**config.mk**
```make
export PLATFORM = ihp-sg13g2
export DESIGN_NAME = countdown_timer_flat
export DESIGN_NICKNAME = d
export VERILOG_FILES = /design/src/rtl/countdown_if.sv /design/src/rtl/countdown_timer.sv /design/src/flat_wrapper.sv
export SDC_FILE = /design/constraint.sdc
export NUM_CORES = 1
export LEC_CHECK = 0
export ABC_CLOCK_PERIOD_IN_PS = 1910
export BUFFER_PORTS_ARGS = -buffer_cell sg13g2_buf_2
export CORE_MARGIN = 35
export CORE_UTILIZATION = 54
export CTS_CLUSTER_DIAMETER = 150
export DETAILED_ROUTE_END_ITERATION = 7
export PLACE_DENSITY = 0.93
export SLEW_MARGIN = 40
export SYNTH_ARGS = -nofsm -noshare
export SYNTH_HDL_FRONTEND = slang
export SYNTH_SLANG_ARGS = --single-unit
export TNS_END_PERCENT = 10
```
**constraint.sdc**
```tcl
create_clock -name clk -period 1.91 [get_ports clk]
set_clock_uncertainty 0.2 [all_clocks]
set_input_delay 0.0955 -clock clk [delete_from_list [all_inputs] [get_ports clk]]
set_output_delay 0.0955 -clock clk [all_outputs]
set_load 0.02 [all_outputs]
```
**src/rtl/countdown_if.sv**
```systemverilog
// Handshake bundle between the timer front end and countdown_timer.
// The DUT uses the slave modport; the controlling logic uses master.
interface countdown_if #(
    parameter int DATA_WIDTH = 16
);
    logic                  load;
    logic [DATA_WIDTH-1:0] load_value;
    logic                  start;
    logic                  stop;
    logic [DATA_WIDTH-1:0] count;
    logic                  running;
    logic                  done;
    logic                  expired;

    modport master (
        output load,
        output load_value,
        output start,
        output stop,
        input  count,
        input  running,
        input  done,
        input  expired
    );

    modport slave (
        input  load,
        input  load_value,
        input  start,
        input  stop,
        output count,
        output running,
        output done,
        output expired
    );
endinterface

```
**src/rtl/countdown_timer.sv**
```systemverilog
// Presettable down-counter with edge-detected start/stop and a one-cycle done pulse.
// Optional feature: define COUNTDOWN_AUTO_RELOAD_EN to reload the preset at zero instead of expiring.
module countdown_timer #(
    parameter int DATA_WIDTH = 16,
    parameter int MAX        = 99
) (
    input logic        clk,
    input logic        reset,
    countdown_if.slave bus
);
    localparam logic [DATA_WIDTH-1:0] MAX_V = DATA_WIDTH'(MAX);
    localparam logic [DATA_WIDTH-1:0] ONE   = DATA_WIDTH'(1);

    typedef enum logic [1:0] {
        IDLE,
        RUNNING,
        PAUSED,
        EXPIRED
    } state_t;

    state_t                state_q, state_d;
    logic [DATA_WIDTH-1:0] count_q, count_d;
    logic [DATA_WIDTH-1:0] reload_q, reload_d;
    logic                  done_q, done_d;
    logic                  start_z, stop_z;
    logic                  start_edge, stop_edge;
    logic                  step;
    logic [DATA_WIDTH-1:0] clamped;

    assign start_edge = bus.start & ~start_z;
    assign stop_edge  = bus.stop  & ~stop_z;
    assign clamped    = (bus.load_value > MAX_V) ? MAX_V : bus.load_value;

    always_ff @(posedge clk) begin
        if (reset) begin
            state_q  <= IDLE;
            count_q  <= '0;
            reload_q <= '0;
            done_q   <= 1'b0;
            start_z  <= 1'b0;
            stop_z   <= 1'b0;
        end else begin
            state_q  <= state_d;
            count_q  <= count_d;
            reload_q <= reload_d;
            done_q   <= done_d;
            start_z  <= bus.start;
            stop_z   <= bus.stop;
        end
    end

    // A start edge from IDLE/PAUSED counts as the first decrement, so a preset of N reaches done N cycles later.
    always_comb begin
        state_d  = state_q;
        count_d  = count_q;
        reload_d = reload_q;
        done_d   = 1'b0;
        step     = 1'b0;

        if (bus.load) begin
            count_d  = clamped;
            reload_d = clamped;
            state_d  = IDLE;
        end else begin
            case (state_q)
                RUNNING: begin
                    if (stop_edge) state_d = PAUSED;
                    else           step    = 1'b1;
                end
                IDLE, PAUSED: begin
                    if (!stop_edge && start_edge && (count_q != '0)) step = 1'b1;
                end
                default: ;
            endcase

            if (step) begin
                if (count_q > ONE) begin
                    count_d = count_q - ONE;
                    state_d = RUNNING;
                end else begin
                    done_d = 1'b1;
`ifdef COUNTDOWN_AUTO_RELOAD_EN
                    count_d = reload_q;
                    state_d = RUNNING;
`else
                    count_d = '0;
                    state_d = EXPIRED;
`endif
                end
            end
        end
    end

    assign bus.count   = count_q;
    assign bus.running = (state_q == RUNNING);
    assign bus.done    = done_q;
`ifdef COUNTDOWN_AUTO_RELOAD_EN
    assign bus.expired = 1'b0;
`else
    assign bus.expired = (state_q == EXPIRED);
`endif
endmodule

```
**src/flat_wrapper.sv**
```systemverilog
// flat-port wrapper written by rule: the top's interface ports become plain ports
module countdown_timer_flat 
#(
    parameter int DATA_WIDTH = 16,
    parameter int MAX        = 99
)
  (clk, reset, bus_load, bus_load_value, bus_start, bus_stop, bus_count, bus_running, bus_done, bus_expired);
  countdown_if #(.DATA_WIDTH(DATA_WIDTH)) bus_i ();
  input logic clk;
  input logic reset;
  input wire logic [$bits(bus_i.load)-1:0] bus_load;
  input wire logic [$bits(bus_i.load_value)-1:0] bus_load_value;
  input wire logic [$bits(bus_i.start)-1:0] bus_start;
  input wire logic [$bits(bus_i.stop)-1:0] bus_stop;
  output wire logic [$bits(bus_i.count)-1:0] bus_count;
  output wire logic [$bits(bus_i.running)-1:0] bus_running;
  output wire logic [$bits(bus_i.done)-1:0] bus_done;
  output wire logic [$bits(bus_i.expired)-1:0] bus_expired;
  assign bus_i.load = bus_load;
  assign bus_i.load_value = bus_load_value;
  assign bus_i.start = bus_start;
  assign bus_i.stop = bus_stop;
  assign bus_count = bus_i.count;
  assign bus_running = bus_i.running;
  assign bus_done = bus_i.done;
  assign bus_expired = bus_i.expired;
  countdown_timer #(.DATA_WIDTH(DATA_WIDTH), .MAX(MAX)) u_core (.clk(clk), .reset(reset), .bus(bus_i));
endmodule
```
==> results_dict.tcl, run 1 <==
set metrics [dict create \
    cts_tree "done" \
    hold_viol 0 \
    setup_viol 0 \
    nWellTaps 0 \
    total_leakage_power_uw 0.0873 \
    rsz0062_at_grt "false" \
    boundaryPins 40 \
    syn_inst 173 \
    die_x_um 138 \
    initial_utilization_pct 57.1 \
    drc_errors 0 \
    wl_um 6370 \
    finalCritPeriodShare_pct 93.2 \
    cts.sink_count 21 \
    synth_comb_area_leader "simple AND/OR/NAND/NOR gates" \
    num_rows 17 \
    fill_cells 212 \
    p_per_area_nw_per_um2 325 \
    fmax_ghz 0.562 \
    synth_xor_area_share_pct 0 \
    hold_path_class "in -> reg" \
    dpl.hpwl_um 5150 \
    final_max_slew_viol_count 0 \
    top_usage_layer "Metal2" \
    synthSimpleGateAreaFrac_pct 35.0 \
    cts_buffers 5 \
    clk_path_buf_depth 2 \
    tightest_slew_ns 0.298 \
    holdWs_ns 0.0205 \
    firstDrtPassIters 4 \
    synthMuxAreaShare_pct 2.28 \
    die_area_um2 18900 \
    whs_path_depth 5 \
    status "finished clean" \
    r2r_slack_ns 0.13 \
    fin_tns_setup_ns 0 \
    synth.cells.most_frequent "35 x nor2_1, 21 x dfrbpq_1, 15 x nand2_1, 15 x o21ai_1, 11 x a21oi_1" \
    synthTopCellsByArea "dfrbpq_1 42%, nor2_1 10%, o21ai_1 5.5%" \
    viasPerCell 5.79 \
    fin_crit_ns 1.78 \
    multi_input_area_um2 1300 \
    wire_per_inst_um 24.7 \
    endpoint_kind "flop" \
    core_area_um2 4320 \
    ys_ff_latch 21 \
    use_metal2_pct 10.6 \
    antenna_cells 0 \
    antenna_found_initial 0 \
    seq_area_frac_synth_pct 41.7 \
    hold-path-endpoint "u_core.bus.count[6]$_SDFFE_PP0P_" \
    drtIter0Drc 73 \
    drv_fanout 0 \
    area.growth.synth_to_final_pct 30.3 \
    die_y_um 138 \
    clkSlewWorstSetupHoldPaths_ns 0.06 \
    cap_viol_max_count 0 \
    grt_remaining_overflow 0 \
    drtAntennaViolNets 0 \
    ys_types 31 \
    yosys.area.top_type_share_pct 41.7 \
    insertion_delay_ns 0.20 \
    power_uw 1050 \
    synthFlopType "dfrbpq_1" \
    worstReg2RegStart "u_core.bus.count[2]$_SDFFE_PP0P_" \
    critPathRequiredTime_ns 1.80 \
    num_vias 1495 \
    grt_pass1_vias 1444 \
    fin_util_pct 74.5 \
    worstSetupPathType "reg -> reg" \
    gr-usage-metal4_pct 0 \
    vdd_drop_max_uv 5190 \
    cp_max_fo 5 \
    gp_congestion 0.548 \
    drive_above_1_share_pct 22.1 \
    grt_pass1_wl_um 9550 \
    layout.area.seq_um2 1030 \
    synth_compound_area_share_pct 15.4 \
    min_from "bus_load_value[6]" \
    relSlewSlack_pct 88.1 \
    worstRegToRegCells 8 \
    htreeDepth 2 \
    cts_root_buffer "buf_2" \
    use_metal3_pct 7.32 \
    yosysMostFrequentCell "nor2_1" \
    grt_max_degree 9 \
    nets 278 \
    startpoint_type "flop" \
    worstPathArrival_ns 1.67 \
    syn_area_um2 2470 \
    synth.largest_area_cell "dfrbpq_1" \
    grt_util_all_layers_pct 4.39 \
    syn-mean-instance-area_um2 14.3 \
    yosysWarnings 1 \
    io_buffers 39 \
    r2r_end "u_core.bus.count[1]$_SDFFE_PP0P_" \
]
[placed cells by master, fill, tap and decap left out, types with 2 or more instances in the layout]
| master | Yosys | final |
|---|---|---|
| or2_2 | 2 | 2 |
| nand2_1 | 15 | 15 |
| dlygate4sd3_1 | 0 | 10 |
| o21ai_1 | 15 | 15 |
| nand2_2 | 2 | 2 |
| buf_2 | 1 | 46 |
| a21oi_1 | 11 | 11 |
| nor4_2 | 3 | 3 |
| a221oi_1 | 5 | 5 |
| tiehi | 1 | 21 |
| inv_1 | 6 | 9 |
| or4_1 | 2 | 2 |
| or2_1 | 2 | 2 |
| nor4_1 | 2 | 2 |
| nand3_1 | 3 | 3 |
| buf_1 | 3 | 14 |
| a22oi_1 | 3 | 3 |
| nand4_1 | 5 | 5 |
| and2_1 | 8 | 8 |
| nor2b_1 | 5 | 5 |
| mux2_1 | 2 | 2 |
| dfrbpq_1 | 21 | 20 |
| a21o_1 | 2 | 2 |
| nor3_1 | 7 | 7 |
| nand2b_1 | 4 | 4 |
| nor2_1 | 35 | 35 |
[cell families (layout without fill, tap and decap cells)]
| family | after synthesis | count (layout) |
|---|---|---|
| compound gates | 37 | 37 |
| buf+inv | 14 | 79 |
| flops | 21 | 21 |
| mux | 3 | 3 |
| other cells | 1 | 21 |
| simple gates | 97 | 97 |
[metal layers]
layer / part of all wire (%) / routed length [um] / vias to the layer above
Metal4: 5.2 / 331 / 2
Metal1: - / - / 762
Metal5: 0.24 / 15 / -
Metal3: 47 / 2970 / 75
Metal2: 48 / 3060 / 656
[report_power, final]
part           internal (uW)  switching (uW)
Sequential               619            18.7
Clock                   57.0            95.4
Combinational            111             144
Total                    787             258
[critical path, cell delays in order, from the launching register on]
cell           delay (ns)
dfrbpq_1             0.23
nor4_2               0.19
nand3_1              0.19
o21ai_1              0.15
buf_2                0.12
nor2b_1              0.04
o21ai_1              0.10
dlygate4sd3_1        0.40
o21ai_1              0.05
[stage by stage]
step / std cells / setup WS (ns) / instance area, um2
global placement: 234 / 0.350 / 2940
finish: 258 / 0.131 / 3220
floorplan: 193 / 0.402 / 2610
detailed placement: 234 / 0.271 / 2940
CTS: 252 / 0.0820 / 3170
global route: 258 / 0.0202 / 3220
[flip-flops by register name (all words and copies together) (netlist names)]
name and flops:
u_core.bus.count 16, u_core.state_q 2, u_core.bus.done 1, u_core.start_z 1, u_core.stop_z 1
[final cells by class]
cell class                      instances  share of cell area [%]
Timing Repair Buffer                   65                    19.8
Clock buffer                            5                    1.41
Inverter                                6                    1.02
Clock inverter                          3                   0.508
Multi-Input combinational cell        137                    40.5
Sequential cell                        21                    32.1
Tie cell                               21                    4.74
[repair_timing]
action | CTS | global route
hold buffers | 10 | 0
setup buffers | 0 | 6
endpoints found under the setup margin | 0 | 1
resized for setup | 0 | 2
hold endpoints to repair | 10 | 0
[how the worst max path moves through the flow]
| stage | start | endpoint | depth (start not counted) |
|---|---|---|---|
| 3_5_place_dp | u_core.bus.count[2]$_SDFFE_PP0P_ | u_core.bus.count[5]$_SDFFE_PP0P_ | 7 |
| 3_3_place_gp | u_core.bus.count[6]$_SDFFE_PP0P_ | u_core.bus.count[6]$_SDFFE_PP0P_ | 7 |
| 4_1_cts | u_core.bus.count[13]$_SDFFE_PP0P_ | u_core.bus.count[1]$_SDFFE_PP0P_ | 8 |
| 6_report | u_core.bus.count[2]$_SDFFE_PP0P_ | u_core.bus.count[1]$_SDFFE_PP0P_ | 8 |
| 2_1_floorplan | u_core.bus.count[2]$_SDFFE_PP0P_ | u_core.bus.count[0]$_SDFFE_PP0P_ | 8 |
| 5_1_grt | u_core.bus.count[2]$_SDFFE_PP0P_ | u_core.bus.count[1]$_SDFFE_PP0P_ | 8 |
Note: power is estimated with default switching activity, not from simulation.
==> inputs of run 2 (changes only) <==
ABC_AREA = 1   (was default)
==> results_dict.tcl, run 2 <==
set metrics [dict create \
    firstDrtPassIters 4 \
    place_inst 261 \
    nets 296 \
    gp_congestion 0.546 \
    die_y_um 138 \
    hold_path_class "in -> reg" \
    drive_above_1_share_pct 18.5 \
    syn-mean-instance-area_um2 12.6 \
    pre_cts_slack_ns 0.168 \
    cts_buffers 5 \
    worstPathArrival_ns 1.67 \
    fill_cells 230 \
    seq_area_frac_synth_pct 41.4 \
    num_rows 17 \
    grt_pass1_wl_um 9010 \
    grt_max_degree 9 \
    boundaryPins 40 \
    syn_area_um2 2480 \
    wl_metal2_um 2970 \
    critPathSlowestCell "dfrbpq_1" \
    critPathRequiredTime_ns 1.80 \
    fin_tns_setup_ns 0 \
    die_x_um 138 \
    grt_util_all_layers_pct 4.17 \
    fin_cells 276 \
    synth.largest_area_cell "dfrbpq_1" \
    synthTopCellsByArea "dfrbpq_1 41%, nand2_1 14%, nor2_1 9.6%" \
    endpoint_kind "flop" \
    cp_top_family "simple AND/OR/NAND/NOR gates" \
    yosysWarnings 1 \
    fin_util_pct 73.2 \
    fin_crit_ns 1.78 \
    largest_register_ffs 16 \
    timing.critical_path.slowest_cell_delay_ns 0.23 \
    cts_root_buffer "buf_2" \
    yosysMostFrequentCell "nand2_1" \
    cts_setup_buffers 0 \
    p_per_area_nw_per_um2 328 \
    worstSetupPathType "reg -> reg" \
    hold_buffers 7 \
    fmax_ghz 0.562 \
    finalCritPeriodShare_pct 93.2 \
    area.growth.synth_to_final_pct 28.3 \
    hold_viol 0 \
    nWellTaps 0 \
    core_area_um2 4350 \
    antenna_cells 0 \
    layout_commonest_cell "nand2_1" \
    clkSlewWorstSetupHoldPaths_ns 0.07 \
    drv_fanout 0 \
    wire_per_inst_um 21.3 \
    ctsResizeCount 0 \
    syn_inst 197 \
    drc_errors 0 \
    clk_path_buf_depth 2 \
    viasPerCell 5.28 \
    vdd_drop_max_uv 2060 \
    path_buf_inv 1 \
    drtIter0Drc 58 \
    synthFlopType "dfrbpq_1" \
    ys_types 22 \
    antenna_found_initial 0 \
    final_cell_mix "49 x nand2_1, 44 x buf_2, 33 x nor2_1" \
    dpl.hpwl_um 4860 \
    grt_pass1_vias 1395 \
    initial_utilization_pct 57.1 \
    wl_um 5870 \
    rsz0062_at_grt "false" \
    die_area_um2 19000 \
    cpMostUsedCell "nand2_1" \
    power_uw 1040 \
    ys_ff_latch 21 \
    tightest_slew_ns 0.274 \
    cp_max_fo 7 \
    yosys.area.top_type_share_pct 41.4 \
    cts_tree "done" \
    setup_viol 0 \
    relSlewSlack_pct 89.1 \
    htreeDepth 2 \
    cts.sink_count 21 \
    total_leakage_power_uw 0.0861 \
    cap_viol_max_count 0 \
    dr_wl_metal4_um 267 \
    fin_ws_ns 0.130 \
    insertion_delay_ns 0.20 \
    path_cells "nor2_1, nand3_1, nor2_2, nand3_1, nand2_1, nor2_1, buf_1, nand2_1, nand2_1, nor2b_1" \
    status "finished clean" \
    drtAntennaViolNets 0 \
    io_buffers 39 \
    final_max_slew_viol_count 0 \
    num_vias 1457 \
    synth.cells.most_frequent "49 x nand2_1, 33 x nor2_1, 22 x nand3_1, 21 x dfrbpq_1, 18 x inv_1" \
    grt_remaining_overflow 0 \
    startpoint_type "flop" \
    wl_metal3_um 2620 \
]
[run 2: layer usage]
layer	up-vias	share of wire, %	global-route usage (%)
Metal4	2	4.6	0
Metal3	50	45	6.89
Metal2	624	51	10.1
Metal1	781	-	-
Metal5	-	0.12	0
[run 2: worst min-delay path: stages]
cell,delay [ns]
buf_2,0.05
o21ai_1,0.06
nand2_1,0.04
nor2_1,0.03
nor2_1,0.06
[run 2: cell type report]
| type | instances | area, um2 | area share (%) |
|---|---|---|---|
| clock buffer | 5 | 45.4 | 1.42 |
| clock inverter | 3 | 16.3 | 0.513 |
| timing repair buffer | 55 | 533 | 16.8 |
| sequential | 21 | 1030 | 32.3 |
| multi-input combinational | 152 | 1300 | 40.9 |
| tie | 21 | 152 | 4.79 |
| inverter | 19 | 105 | 3.30 |
[run 2: power by group]
| group | switching [uW] | internal, uW |
|---|---|---|
| registers | 19.0 | 627 |
| logic | 147 | 103 |
| clock network | 90.7 | 56.9 |
[run 2: final timing paths]
| kind | start | slack, ns | to | cells after the start |
|---|---|---|---|---|
| min | bus_load_value[0] | 0.01 | u_core.bus.count[0]$_SDFFE_PP0P_ | 5 |
| max | u_core.bus.count[6]$_SDFFE_PP0P_ | 0.13 | u_core.bus.count[7]$_SDFFE_PP0P_ | 10 |
| max reg2reg | u_core.bus.count[6]$_SDFFE_PP0P_ | 0.13 | u_core.bus.count[7]$_SDFFE_PP0P_ | 10 |
| min reg2reg | u_core.bus.count[15]$_SDFFE_PP0P_ | 0.10 | u_core.bus.count[15]$_SDFFE_PP0P_ | 2 |
[run 2: cells by family (layout without fill, tap and decap cells)]
family | count (synthesis) | after routing | synth area share, %
xor gates and xnor gates | 9 | 9 | 5.26
AOI/OAI and AO/OA | 18 | 18 | 6.58
other | 1 | 21 | 0.292
and+or+nand+nor | 125 | 125 | 40.6
DFF | 21 | 21 | 41.4
buffers and inverters | 23 | 82 | 5.77
[run 2: stage by stage]
stage          hold slack, ns  cell area [um2]
2_1_floorplan         -0.0129             2630
3_3_place_gp           0.0559             3010
3_5_place_dp           0.0611             3010
4_1_cts               0.00296             3180
5_1_grt               0.00951             3180
6_report              0.00980             3180
